===== config.mk =====
export PLATFORM = ihp-sg13g2
export DESIGN_NAME = fifo_drain_reader
export DESIGN_NICKNAME = d
export VERILOG_FILES = /design/src/rtl/fifo_drain_reader.sv
export SDC_FILE = /design/constraint.sdc
export NUM_CORES = 1
export LEC_CHECK = 0
export BUFFER_PORTS_ARGS = -buffer_cell sg13g2_buf_4
export CAP_MARGIN = 20
export CORE_MARGIN = 30
export CORE_UTILIZATION = 55
export DETAILED_ROUTE_END_ITERATION = 10
export GPL_TIMING_DRIVEN = 0
export PLACE_DENSITY = 0.79
export SETUP_SLACK_MARGIN = 0.05
export SYNTH_ARGS = -nofsm -noshare
export SYNTH_HDL_FRONTEND = slang
export SYNTH_SLANG_ARGS = --single-unit

===== constraint.sdc =====
create_clock -name clk -period 1.1 [get_ports clk]
set_input_delay 0.22 -clock clk [delete_from_list [all_inputs] [get_ports clk]]
set_output_delay 0.22 -clock clk [all_outputs]
set_load 0.01 [all_outputs]

===== src/rtl/fifo_drain_reader.sv =====
// Consumer-side FIFO reader: paces read strobes against the lagging empty/ale
// flags and forwards captured words through a 3-entry skid buffer.
module fifo_drain_reader #(
  parameter int DATA_WIDTH = 8,
  parameter int CNT_WIDTH  = 16
) (
  input  logic                  clk,
  input  logic                  reset,
  input  logic                  enable,
  input  logic                  empty,
  input  logic                  ale,
  input  logic [DATA_WIDTH-1:0] dout,
  output logic                  read,
  output logic [DATA_WIDTH-1:0] m_data,
  output logic                  m_valid,
  input  logic                  m_ready,
  output logic [CNT_WIDTH-1:0]  rd_count,
  output logic [1:0]            dbg_state,
  output logic [1:0]            dbg_occ
);

  // Stream handshake: m_valid/m_data are held stable until an edge where
  // m_valid and m_ready are both 1; that edge is the one and only transfer.

  typedef enum logic [1:0] {IDLE, BURST, SINGLE, GAP} state_t;

  state_t                state;
  state_t                state_next;
  logic                  read_next;
  logic                  inflight;
  logic [DATA_WIDTH-1:0] mem [0:2];
  logic [1:0]            head;
  logic [1:0]            tail;
  logic [1:0]            occ;
  logic [1:0]            occ_next;
  logic                  push;
  logic                  pop;
  logic                  space;
  logic                  go;

  // A word lands one edge after read was sampled, so inflight is the push.
  assign push     = inflight;
  assign pop      = m_valid & m_ready;
  assign occ_next = occ + {1'b0, push} - {1'b0, pop};
  // Count the word already on its way from the current strobe as well.
  assign space    = ({1'b0, occ_next} + {2'b00, read}) <= 3'd2;
  assign go       = enable & ~empty & space;

  assign m_valid   = (occ != 2'd0);
  assign m_data    = mem[head];
  assign dbg_state = state;
  assign dbg_occ   = occ;

  always_comb begin
    state_next = state;
    unique case (state)
      IDLE: begin
        if (go) state_next = ale ? SINGLE : BURST;
      end
      BURST: begin
        if (!(go && !ale)) state_next = GAP;
      end
      SINGLE:  state_next = GAP;
      GAP:     state_next = IDLE;
      default: state_next = IDLE;
    endcase
    read_next = (state_next == BURST) || (state_next == SINGLE);
  end

  always_ff @(posedge clk or negedge reset) begin
    if (!reset) begin
      state    <= IDLE;
      read     <= 1'b0;
      inflight <= 1'b0;
    end else begin
      state    <= state_next;
      read     <= read_next;
      inflight <= read;
    end
  end

  // Full buffer with simultaneous push and pop: the head slot is overwritten
  // exactly as it is consumed, so nothing is lost.
  always_ff @(posedge clk or negedge reset) begin
    if (!reset) begin
      mem[0]   <= '0;
      mem[1]   <= '0;
      mem[2]   <= '0;
      head     <= 2'd0;
      tail     <= 2'd0;
      occ      <= 2'd0;
      rd_count <= '0;
    end else begin
      if (push) begin
        mem[tail] <= dout;
        tail      <= (tail == 2'd2) ? 2'd0 : tail + 2'd1;
      end
      if (pop) begin
        head     <= (head == 2'd2) ? 2'd0 : head + 2'd1;
        rd_count <= rd_count + 1'b1;
      end
      occ <= occ_next;
    end
  end

endmodule


**Word-level counts from Yosys, hierarchy flattened**

Index checks and enable logic that the tools add are counted.

- Output and inout port bits: 30
- Bits in registers: 50
- Input bits: 14
- Word-level logic and storage cells: 51

- Reduce and logical (&&, ||, !) cells: 6
- Order comparisons: 4
- Bitwise operators: 6
- Eq/ne operators: 7
- Mux-type cells: 12
- Add/sub/neg operators: 6

Operators with widths:

| kind | count |
|---|---|
| bitwise mux 24 bit | 1 |
| 2-to-1 mux 8 bit | 3 |
| adder 16 x 1 -> 16 bit, second input constant | 1 |
| binary-select mux 8 bit (select 2 bit) | 1 |
| demux 8 bit (select 2 bit) | 1 |
| == test 2 bit, second input constant | 5 |
| 2-to-1 mux 2 bit | 5 |
| one-hot mux 2 bit (4 select lines) | 1 |
| >= comparator 3 bit, second input constant | 2 |
| inverter 2 -> 3 bit | 2 |
| adder 2 x 1 -> 2 bit, second input constant | 2 |
| == test 2 x 1 -> 1 bit, second input constant | 2 |
| adder 2 x 1 -> 3 bit | 1 |
| bitwise AND 1 bit | 3 |
| less-or-equal comparator 3 x 2 -> 1 bit, second input constant | 1 |
| < comparator 3 x 1 -> 1 bit, second input constant | 1 |
| adder 2 x 1 -> 2 bit | 1 |
| logical AND 1 bit | 2 |
| logical NOT 2 bit | 1 |
| nonzero test 2 bit | 1 |
| subtractor 2 x 1 -> 2 bit | 1 |
| logical NOT 1 bit | 1 |
| logical OR 1 bit | 1 |
| inverter 1 bit | 1 |

**Longest topological paths before layout**

Gate-level depths: netlist of the first run.

- Depth after elaboration: 11
- Gate-level depth with buffers: 5
- Mapped depth without buffers: 4

**Worst setup path before layout of the first run**

Ideal clock, no wire load.

- Path kind: register -> register
- From: reg occ[1] (netlist: dbg_occ[1])
- To: reg rd_count[8]
- Clock period less this slack: 0.998 ns
- Cell stages (with the launch flop): 6
- Path slack: 0.102 ns
- Data arrival time: 0.874 ns
- Setup time: 0.124 ns
- Data required time: 0.976 ns
- Buffers on the path: 1
- Cell sequence: dfrbpq_1 > o21ai_1 > buf_4 > nor4_2 > nand2_1 > xnor2_1

- Word-level cells in the longest chain between the ends: 2

RTL lines:

| what | line | RTL |
|---|---|---|
| start, declared | 34 | `logic [1:0] occ;` |
| start signal, assigned | 102 | `occ <= occ_next;` |
| nonzero test 2 bit | 49 | `assign m_valid = (occ != 2'd0);` |
| bitwise AND 1 bit | 43 | `assign pop = m_valid & m_ready;` |
| end signal, assigned | 100 | `rd_count <= rd_count + 1'b1;` |
| end, declared | 17 | `output logic [CNT_WIDTH-1:0] rd_count,` |

No other way between the ends.
A chain may end at the register's enable or synchronous reset.

**Final worst setup path of the first run**

- From: reg head[0]
- To: out m_data[3]

- Word-level cells in the longest chain between the ends: 4

RTL lines:

| what | line | RTL |
|---|---|---|
| start, declared | 32 | `logic [1:0] head;` |
| start signal, assigned | 99 | `head <= (head == 2'd2) ? 2'd0 : head + 2'd1;` |
| inverter 2 -> 3 bit (implied by the code) | 50 | `assign m_data = mem[head];` |
| binary-select mux 8 bit (select 2 bit) | 50 |  |
| 2-to-1 mux 8 bit (implied by the code) (2 in a row) | 50 |  |
| end, declared | 14 | `output logic [DATA_WIDTH-1:0] m_data,` |

No other way between the ends. The select of a mux whose other input is x is not followed.

==> results.json, run 1 <==
{
  "status": "complete, but fails checks",
  "violations": "setup timing",
  "detail_route.wl_per_cell_um": 26.2,
  "drv_fanout": 0,
  "die_h_um": 147,
  "clock_latency_ns": 0.23,
  "path_buf_inv": 4,
  "cts.sinks": 50,
  "required_ns": 0.88,
  "drv_cap": 0,
  "core-area_mm2": 0.00755,
  "vias_per_cell": 5.73,
  "vias": 1760,
  "drv_slew": 0,
  "postPlaceCellArea_mm2": 0.00495,
  "cp-end-kind": "primary output",
  "relSlewSlack_pct": 89.3,
  "io_buffers": 43,
  "nFillCells": 318,
  "root_buffer": "buf_4",
  "initial_utilization_pct": 55.6,
  "total_power_uw": 6490,
  "peakVddDrop_mv": 9.75,
  "critPathMaxStageDelay_ns": 0.20,
  "synthesis.nets": 220,
  "drive_gt1_share_pct": 29.3,
  "fin_area_mm2": 0.00547,
  "areaGrowthSynthToFinish_pct": 30.3,
  "io_pins": 44,
  "yosysSeqAreaShare_pct": 58.3,
  "path_clk_slew_ns": 0.05,
  "crit_chain": "buf_8 -> buf_16 -> nor2b_2 -> buf_2 -> nand2_1 -> o21ai_1 -> buf_4",
  "crit_slowest_cell": "dfrbpq_2",
  "instances_no_fill": 307,
  "antenna_found_initial": 0,
  "num_antenna_cells": 0,
  "clk_path_buf_depth": 2,
  "cp.depth": 7,
  "cp_max_fo": 8,
  "ys_ff_latch": 50,
  "fin_crit_sh_pct": 110,
  "layout.nets": 317,
  "clock_skew_ns": 0.00538,
  "drtIter0Drc": 95,
  "dr.pass1.iters": 4,
  "die_w_um": 147,
  "dpl.cell_count": 267,
  "r2r.worst_path.cells": 6,
  "cts_buffers": 9,
  "clock.fmax_ghz": 0.824,
  "hold_buffers": 0,
  "hpwl_mm": 5.90,
  "rsz0062_at_grt": "yes",
  "route.detailed.drc": 0,
  "final-setup-viol-count": 8,
  "grt_max_degree": 9,
  "ys_warn_count": 1,
  "path_class": "reg2out",
  "tightest_slew_ns": 0.269,
  "syn_area_mm2": 0.00420,
  "holdPathStages": 2,
  "grt_pass1_wl_mm": 12.0,
  "crit_family": "buffers and inverters",
  "whs_ns": 0.141,
  "first_global_vias": 1784,
  "syn_inst": 206,
  "leakagePower_uw": 0.175,
  "hold_viol_final": 0,
  "wirelength_mm": 8.04,
  "cts_max_level": 3,
  "layout_setup_ws_ns": -0.114,
  "arrival_ns": 0.99,
  "rows": 23,
  "cts_tree": "built",
  "start_kind": "register",
  "tapCellCount": 0,
  "die-area_mm2": 0.0217,
  "power_density_mw_per_mm2": 1190,
  "syn_area_per_cell_um2": 20.4,
  "ant_nets": 0,
  "grt_usage_pct": 5.02,
  "hold_path_class": "in2reg",
  "synth_cell_type_count": 26,
  "gp_congestion": 0.504,
  "overflow": 0,
  "layout_min_cycle_time_ns": 1.21
}
report_power, final:
| part | internal, µW | total, µW | switching, µW |
|---|---|---|---|
| clock | 318 | 698 | 381 |
| combinational | 1240 | 2100 | 853 |
| sequential | 3400 | 3700 | 294 |
worst reg2reg max path, stage delays in order (launching register included):
cell      delay, ns
dfrbpq_2       0.20
nand3_1        0.10
buf_2          0.10
nor4_2         0.20
buf_2          0.14
buf_2          0.08
xor2_1         0.10
stage by stage:
step	util, %	worst slack (ns)	TNS (ns)
after detailed placement	65.6	-0.276	-5.71
final	72.4	-0.114	-0.833
after global placement	63.8	-0.107	-0.724
after CTS	71.8	-0.108	-0.793
after global routing	72.4	-0.185	-1.40
after floorplan	-	0.102	0
cells in the final DEF (no fill, tap or decap):
cell,count
a21o_1,2
a21oi_1,14
and2_1,3
and3_1,1
and4_1,3
buf_1,31
buf_16,1
buf_2,13
buf_4,54
buf_8,4
dfrbpq_1,43
dfrbpq_2,7
inv_1,13
mux2_1,24
nand2_1,13
nand2_2,5
nand2b_1,6
nand3_1,6
nand3b_1,2
nand4_1,5
nor2_1,3
nor2b_1,11
nor2b_2,3
nor3_1,3
nor3_2,1
nor4_1,1
nor4_2,2
o21ai_1,12
or2_1,2
xnor2_1,14
xor2_1,5
cell type report:
cell class	instances	area (µm²)	share of cell area (%)
Timing Repair Buffer	86	1050	19.1
Sequential cell	50	2460	45.0
Clock inverter	6	32.7	0.597
Inverter	7	38.1	0.697
Clock buffer	9	131	2.39
Multi-Input combinational cell	141	1670	30.5
Buffer	8	88.9	1.63
sequential cells by signal, summed over array words and instances, names as in the netlist:
signal     flops
inflight       1
read           1
head           2
mem           24
dbg_state      2
rd_count      16
dbg_occ        2
tail           2
cells by family after synthesis:
logic type	count (synthesis)	synth area share (%)
compound gates	28	6.22
xor+xnor	19	6.57
buf+inv	15	2.59
flops	50	58.3
mux	24	10.4
simple gates	70	15.9
cell usage after synthesis, drive strengths merged:
cell type / instances / area share, %
dfrbpq: 50 / 58
mux2: 24 / 10
nand2: 18 / 3.1
a21oi: 14 / 3.0
nor2b: 14 / 3.0
xnor2: 14 / 4.8
o21ai: 12 / 2.6
buf: 8 / 1.7
inv: 7 / 0.91
nand2b: 6 / 1.3
nand3: 6 / 1.3
nand4: 5 / 1.3
xor2: 5 / 1.7
nor3: 4 / 1.0
and2: 3 / 0.65
and4: 3 / 1.0
nor2: 3 / 0.52
nor4: 3 / 1.3
a21o: 2 / 0.61
nand3b: 2 / 0.61
or2: 2 / 0.43
and3: 1 / 0.30
final timing paths:
check | from | end | slack (ns)
setup / recovery | head[0]$_DFFE_PN0P_ | m_data[3] | -0.11
hold / removal | ale | read$_DFF_PN0_ | 0.14
setup reg to reg | rd_count[3]$_DFFE_PN0P_ | rd_count[6]$_DFFE_PN0P_ | 0.05
hold reg to reg | read$_DFF_PN0_ | inflight$_DFF_PN0_ | 0.26
max in group asynchronous | reset | mem[12]$_DFFE_PN0P_ | 0.49
min in group asynchronous | reset | rd_count[0]$_DFFE_PN0P_ | 0.45
per-layer routing:
layer	GRT usage, %	routed length, µm	vias to the layer above
Metal3	7.10	3150	30
Metal2	13.8	4780	781
Metal1	-	-	949
Metal5	0	0	-
Metal4	0	105	0
what timing repair did:
item,4_1_cts,5_1_grt
resized for setup,35,9
pin swaps,8,12
endpoints found under the setup margin,41,38
setup buffers,16,11
hold endpoints to repair,0,0
Note: power is estimated with default switching activity, not from simulation.
==> inputs of run 2 (changes only) <==
--- a/config.mk
+++ b/config.mk
@@ -9,2 +9,3 @@
 export CAP_MARGIN = 20
+export CORE_ASPECT_RATIO = 1.75
 export CORE_MARGIN = 30
--- a/constraint.sdc
+++ b/constraint.sdc
@@ -3,2 +3,2 @@
 set_output_delay 0.22 -clock clk [all_outputs]
-set_load 0.01 [all_outputs]
+set_load 0.05 [all_outputs]
==> run 2 against run 1 <==
The flow still finishes with violations (setup timing). Die area is 1.9% higher. Worst hold slack worse by 0.00077 ns. Clock skew is 0.00065 ns higher. First-iteration DRC count is 12% lower. Via count is 4.3% lower. Final cell count is 4.9% lower. Utilization is 0.98 points higher. Flip-flop and latch count stayed put. Sequential power is 1% higher. Largest cell class unchanged. Wire length is 0.22% lower. Register-to-register slack better by 0.03 ns.
==> results.json, run 2 (synthesis gave the netlist of run 1 again) <==
{
  "drive_gt1_share_pct": 32.2,
  "status": "complete, but fails checks",
  "die-area_mm2": 0.0221,
  "layout_setup_ws_ns": -0.110,
  "relSlewSlack_pct": 88.2,
  "cts.sinks": 50,
  "vias_per_cell": 5.77,
  "cp-end-kind": "primary output",
  "antenna_found_initial": 0,
  "hold_path_class": "in2reg",
  "arrival_ns": 0.99,
  "drv_fanout": 0,
  "rsz0062_at_grt": "yes",
  "clock_skew_ns": 0.00602,
  "dr.pass1.iters": 4,
  "peakVddDrop_mv": 4.07,
  "core-area_mm2": 0.00746,
  "rows": 30,
  "mostFrequentLayoutCell": "buf_4",
  "reg_top3": "mem (24), rd_count (16)",
  "grt_usage_pct": 5.24,
  "die_w_um": 126,
  "overflow": 0,
  "io_buffers": 43,
  "tightest_slew_ns": 0.296,
  "io_pins": 44,
  "violations": "setup timing",
  "cp_max_fo": 8,
  "ant_nets": 0,
  "drv_cap": 0,
  "layout_common_cells": "54 x buf_4, 42 x dfrbpq_1, 24 x mux2_1, 18 x buf_1, 14 x xnor2_1",
  "total_power_uw": 7140,
  "path_class": "reg2out",
  "clock.fmax_ghz": 0.827,
  "num_antenna_cells": 0,
  "regMostFlops": "mem",
  "cts_tree": "built",
  "path_clk_slew_ns": 0.05,
  "gp_congestion": 0.508,
  "layout.nets": 301,
  "power_density_mw_per_mm2": 1300,
  "drtIter0Drc": 84,
  "hold_viol_final": 0,
  "route.detailed.drc": 0,
  "grt_max_degree": 9,
  "layout_min_cycle_time_ns": 1.21,
  "grt_pass1_wl_mm": 12.5,
  "initial_utilization_pct": 56.3,
  "cts_max_level": 3,
  "fin_crit_sh_pct": 110,
  "root_buffer": "buf_4",
  "clk_path_buf_depth": 2,
  "leakagePower_uw": 0.168,
  "die_h_um": 176,
  "required_ns": 0.88,
  "drv_slew": 0,
  "vias": 1685,
  "start_kind": "register",
  "wirelength_mm": 8.02,
  "hpwl_mm": 6.08,
  "cts_buffers": 9,
  "first_global_vias": 1834,
  "areaGrowthSynthToFinish_pct": 30.3,
  "place_ws_ns": -0.272,
  "clock_latency_ns": 0.23,
  "detail_route.wl_per_cell_um": 27.5,
  "tapCellCount": 0,
  "largest_register_ffs": 24,
  "final-setup-viol-count": 8
}
[run 2: area by class of cell]
class	count	area, µm²
buffer	7	79.8
clock buffer	10	138
clock inverter	6	32.7
fill	323	1980
inverter	7	38.1
multi-input combinational	141	1690
sequential	50	2460
timing repair buffer	71	1030
[run 2: report_power, final]
part           switching (µW)  internal (µW)  total, µW
logic                    1390           1280       2670
registers                 339           3400       3740
clock network             403            328        732
[run 2: stage by stage]
step / area (µm²) / hold slack [ns] / cells / TNS, ns / utilization (%)
2_1_floorplan: 4210 / 0.288 / 206 / 0 / -
3_3_place_gp: 4840 / 0.240 / 249 / -1.35 / 64.8
3_5_place_dp: 4970 / 0.243 / 267 / -6.11 / 66.6
4_1_cts: 5400 / 0.128 / 291 / -0.865 / 72.4
5_1_grt: 5470 / 0.108 / 292 / -1.50 / 73.4
6_report: 5470 / 0.140 / 292 / -0.812 / 73.4
[run 2: final timing paths]
check                                        startpoint                  endpoint  slack, ns  depth (start not counted)
worst max-delay path                head[0]$_DFFE_PN0P_                 m_data[4]      -0.11                          7
worst min-delay path                                ale            read$_DFF_PN0_       0.14                          2
worst max register to register  rd_count[0]$_DFFE_PN0P_  rd_count[15]$_DFFE_PN0P_       0.08                          4
worst min register to register           read$_DFF_PN0_        inflight$_DFF_PN0_       0.26                          0
max in group asynchronous                         reset       mem[11]$_DFFE_PN0P_       0.49                          3
min in group asynchronous                         reset  rd_count[13]$_DFFE_PN0P_       0.46                          3
[run 2: worst max-delay path: stages (launching register included)]
cell and delay (ns):
dfrbpq_2 0.20, buf_8 0.08, buf_16 0.07, nor2b_2 0.06, buf_8 0.10, nand2_1 0.06
o21ai_1 0.05, buf_4 0.15
[run 2: metal layers]
metal	vias up	wire length [µm]	track usage (%)
Metal1	919	-	-
Metal2	751	4830	14.9
Metal3	15	3080	6.91
Metal4	0	105	0.0626
Metal5	-	0	0
[run 2: what timing repair did]
action                                  4_1_cts  5_1_grt
gates resized for setup                      35       11
setup buffers                                 8        3
gates cloned                                  0        0
endpoints found under the setup margin       47       37
endpoints found under the hold margin         0        0
hold buffers                                  0        0
pin swaps                                    10       14
==> inputs of run 3 (changes only) <==
Settings changed: ABC_AREA set to 1, CELL_PAD_IN_SITES_DETAIL_PLACEMENT set to 2, CELL_PAD_IN_SITES_GLOBAL_PLACEMENT set to 2, CORE_UTILIZATION 55 to 36, PLACE_DENSITY 0.79 to 0.78.
==> run 3 against run 2 <==
The flow still finishes with violations (setup timing). First-iteration DRC count decreased by 17%. Synthesized area fell by 5.4%. Die area up 25%. Synthesized cell count increased by 13%. Design area decreased by 0.27%. Total power up 10%. Global-route usage is 0.11 points higher. Worst hold slack improved by 0.050 ns. Sequential power about the same. Critical path type is now reg2reg. Critical endpoint is now rd_count[15]$_DFFE_PN0P_. Highest routed layer unchanged.
==> results.json, run 3 <==
{
  "instances_no_fill": 334,
  "cp-end-kind": "register",
  "regToRegSetupSlack_ns": -0.31,
  "syn_area_mm2": 0.00397,
  "status": "complete, but fails checks",
  "ys_ff_latch": 50,
  "layout_setup_ws_ns": -0.308,
  "initial_utilization_pct": 37.1,
  "tapCellCount": 0,
  "drtIter0Drc": 70,
  "num_antenna_cells": 0,
  "syn_area_per_cell_um2": 17.0,
  "root_buffer": "buf_4",
  "relSlewSlack_pct": 88.8,
  "synth_cell_type_count": 19,
  "areaGrowthSynthToFinish_pct": 37.4,
  "yosysTopAreaCell": "dfrbpq_1",
  "die_h_um": 199,
  "cp_max_fo": 4,
  "peakVddDrop_mv": 14.9,
  "grt_pass1_wl_mm": 15.6,
  "mostFrequentLayoutCell": "buf_4",
  "synth_common_cells": "57 x nand2_1, 50 x dfrbpq_1, 28 x o21ai_1",
  "final-setup-viol-count": 19,
  "rr_startpoint": "rd_count[0]$_DFFE_PN0P_",
  "first_global_vias": 2092,
  "die_w_um": 139,
  "layout.nets": 343,
  "grt_usage_pct": 5.35,
  "reg2reg_to": "rd_count[15]$_DFFE_PN0P_",
  "drv_fanout": 0,
  "dr.pass1.iters": 4,
  "rsz0062_at_grt": "yes",
  "path_class": "reg2reg",
  "place_ws_ns": -0.528,
  "rows": 36,
  "yosys.cell_count.top_type": "nand2_1",
  "whs_ns": 0.190,
  "route.detailed.drc": 0,
  "fin_crit_sh_pct": 128,
  "path_clk_slew_ns": 0.05,
  "arrival_ns": 1.53,
  "ant_nets": 0,
  "die-area_mm2": 0.0277,
  "r2r.worst_path.cells": 8,
  "clock.fmax_ghz": 0.710,
  "layout_common_cells": "48 x buf_4, 41 x dfrbpq_1, 36 x buf_1, 35 x nand2_1",
  "vias": 1881,
  "tightest_slew_ns": 0.281,
  "synthTopCellsByArea": "dfrbpq_1 62%, nand2_1 10%, o21ai_1 6.4%",
  "drive_gt1_share_pct": 34.1,
  "vias_per_cell": 5.63,
  "cts_tree": "built",
  "holdPathStages": 3,
  "io_buffers": 43,
  "layout_min_cycle_time_ns": 1.41,
  "whs_endpoint": "mem[20]$_DFFE_PN0P_",
  "required_ns": 1.22,
  "drv_cap": 0,
  "detail_route.wl_per_cell_um": 31.2,
  "gp_congestion": 0.502,
  "cts_max_level": 3,
  "hold_viol_final": 0,
  "hold_path_class": "in2reg",
  "min_from": "dout[4]",
  "largest_register_ffs": 24,
  "clock_latency_ns": 0.25,
  "antenna_found_initial": 0,
  "cts_buffers": 9,
  "start_kind": "register",
  "crit_chain": "nand2_2 -> nor2_2 -> nand3_1 -> nor3_2 -> nand4_1 -> nor3_2 -> nand3_1 -> xnor2_1",
  "clk_path_buf_depth": 2,
  "critPathMaxStageDelay_ns": 0.20,
  "yosysSeqAreaShare_pct": 61.7,
  "synthesis.nets": 247,
  "grt_max_degree": 9,
  "dpl.cell_count": 291,
  "cts.sinks": 50,
  "ys.flop_type": "dfrbpq_1",
  "overflow": 0,
  "leakagePower_uw": 0.361,
  "hpwl_mm": 7.17,
  "clock_skew_ns": 0.00914,
  "io_pins": 44,
  "violations": "setup timing",
  "synth_top_area_share_pct": 61.7,
  "drv_slew": 0,
  "regMostFlops": "mem",
  "syn_inst": 233,
  "core-area_mm2": 0.0107,
  "wirelength_mm": 10.4,
  "ys_warn_count": 1,
  "reg_top3": "mem (24), rd_count (16)",
  "power_density_mw_per_mm2": 1440,
  "crit_slowest_cell": "dfrbpq_2"
}
-- run 3: worst max path at each step --
stage                                        from                       end  slack [ns]
final                     rd_count[0]$_DFFE_PN0P_  rd_count[15]$_DFFE_PN0P_       -0.31
after global routing      rd_count[3]$_DFFE_PN0P_  rd_count[15]$_DFFE_PN0P_       -0.46
after CTS                 rd_count[0]$_DFFE_PN0P_  rd_count[15]$_DFFE_PN0P_       -0.29
after detailed placement  rd_count[2]$_DFFE_PN0P_  rd_count[15]$_DFFE_PN0P_       -0.53
after global placement    rd_count[1]$_DFFE_PN0P_  rd_count[15]$_DFFE_PN0P_       -0.48
after floorplan              dbg_occ[0]$_DFF_PN0_  rd_count[15]$_DFFE_PN0P_       -0.33
-- run 3: layer usage --
| metal | GRT usage (%) | wire length (µm) | share of wire, % | vias to the layer above |
|---|---|---|---|---|
| Metal1 | - | - | - | 982 |
| Metal2 | 16.3 | 6670 | 64 | 887 |
| Metal3 | 6.34 | 3690 | 35 | 12 |
| Metal4 | 0 | 45 | 0.43 | 0 |
| Metal5 | 0 | 0 | 0 | - |
-- run 3: layout make-up --
type                    count  area [µm²]
fillers                   680        5250
flip-flops and latches     50        2470
multi-input cells         150        1440
repair buffers             86        1160
inverters                  26         152
clock buffers              10         138
plain buffers               6        74.4
clock inverters             6        32.7
-- run 3: critical path: cells and delay by family (launching register included) --
family	cells	cell delay, ns
flops	1	0.20
xor+xnor	1	0.12
simple gates	7	0.97
-- run 3: logic make-up (layout without fill, tap and decap cells) --
kind of cell / after synthesis / count (layout) / share of synthesized area, %
flops: 50 / 50 / 61.7
compound gates: 34 / 34 / 7.77
simple gates: 103 / 103 / 20.9
xor+xnor: 13 / 13 / 4.75
buf+inv: 33 / 134 / 4.89
-- run 3: power by group --
group / internal, µW / switching [µW]
Clock: 329 / 436
Sequential: 3440 / 327
Combinational: 1470 / 1890
Total: 5230 / 2650
-- run 3: through the flow --
stage	utilization, %	TNS [ns]	power, µW	instance area, µm²
2_1_floorplan	-	-1.84	5290	4000
3_3_place_gp	43.1	-3.32	6210	4620
3_5_place_dp	44.2	-4.17	6350	4730
4_1_cts	50.6	-2.37	7840	5430
5_1_grt	50.9	-4.40	8260	5460
6_report	50.9	-2.37	7890	5460
-- run 3: what timing repair did --
item | in CTS | in global routing
resized for setup | 56 | 15
endpoints found under the setup margin | 42 | 38
hold buffers | 0 | 0
pin swaps | 26 | 11
setup buffers | 30 | 11
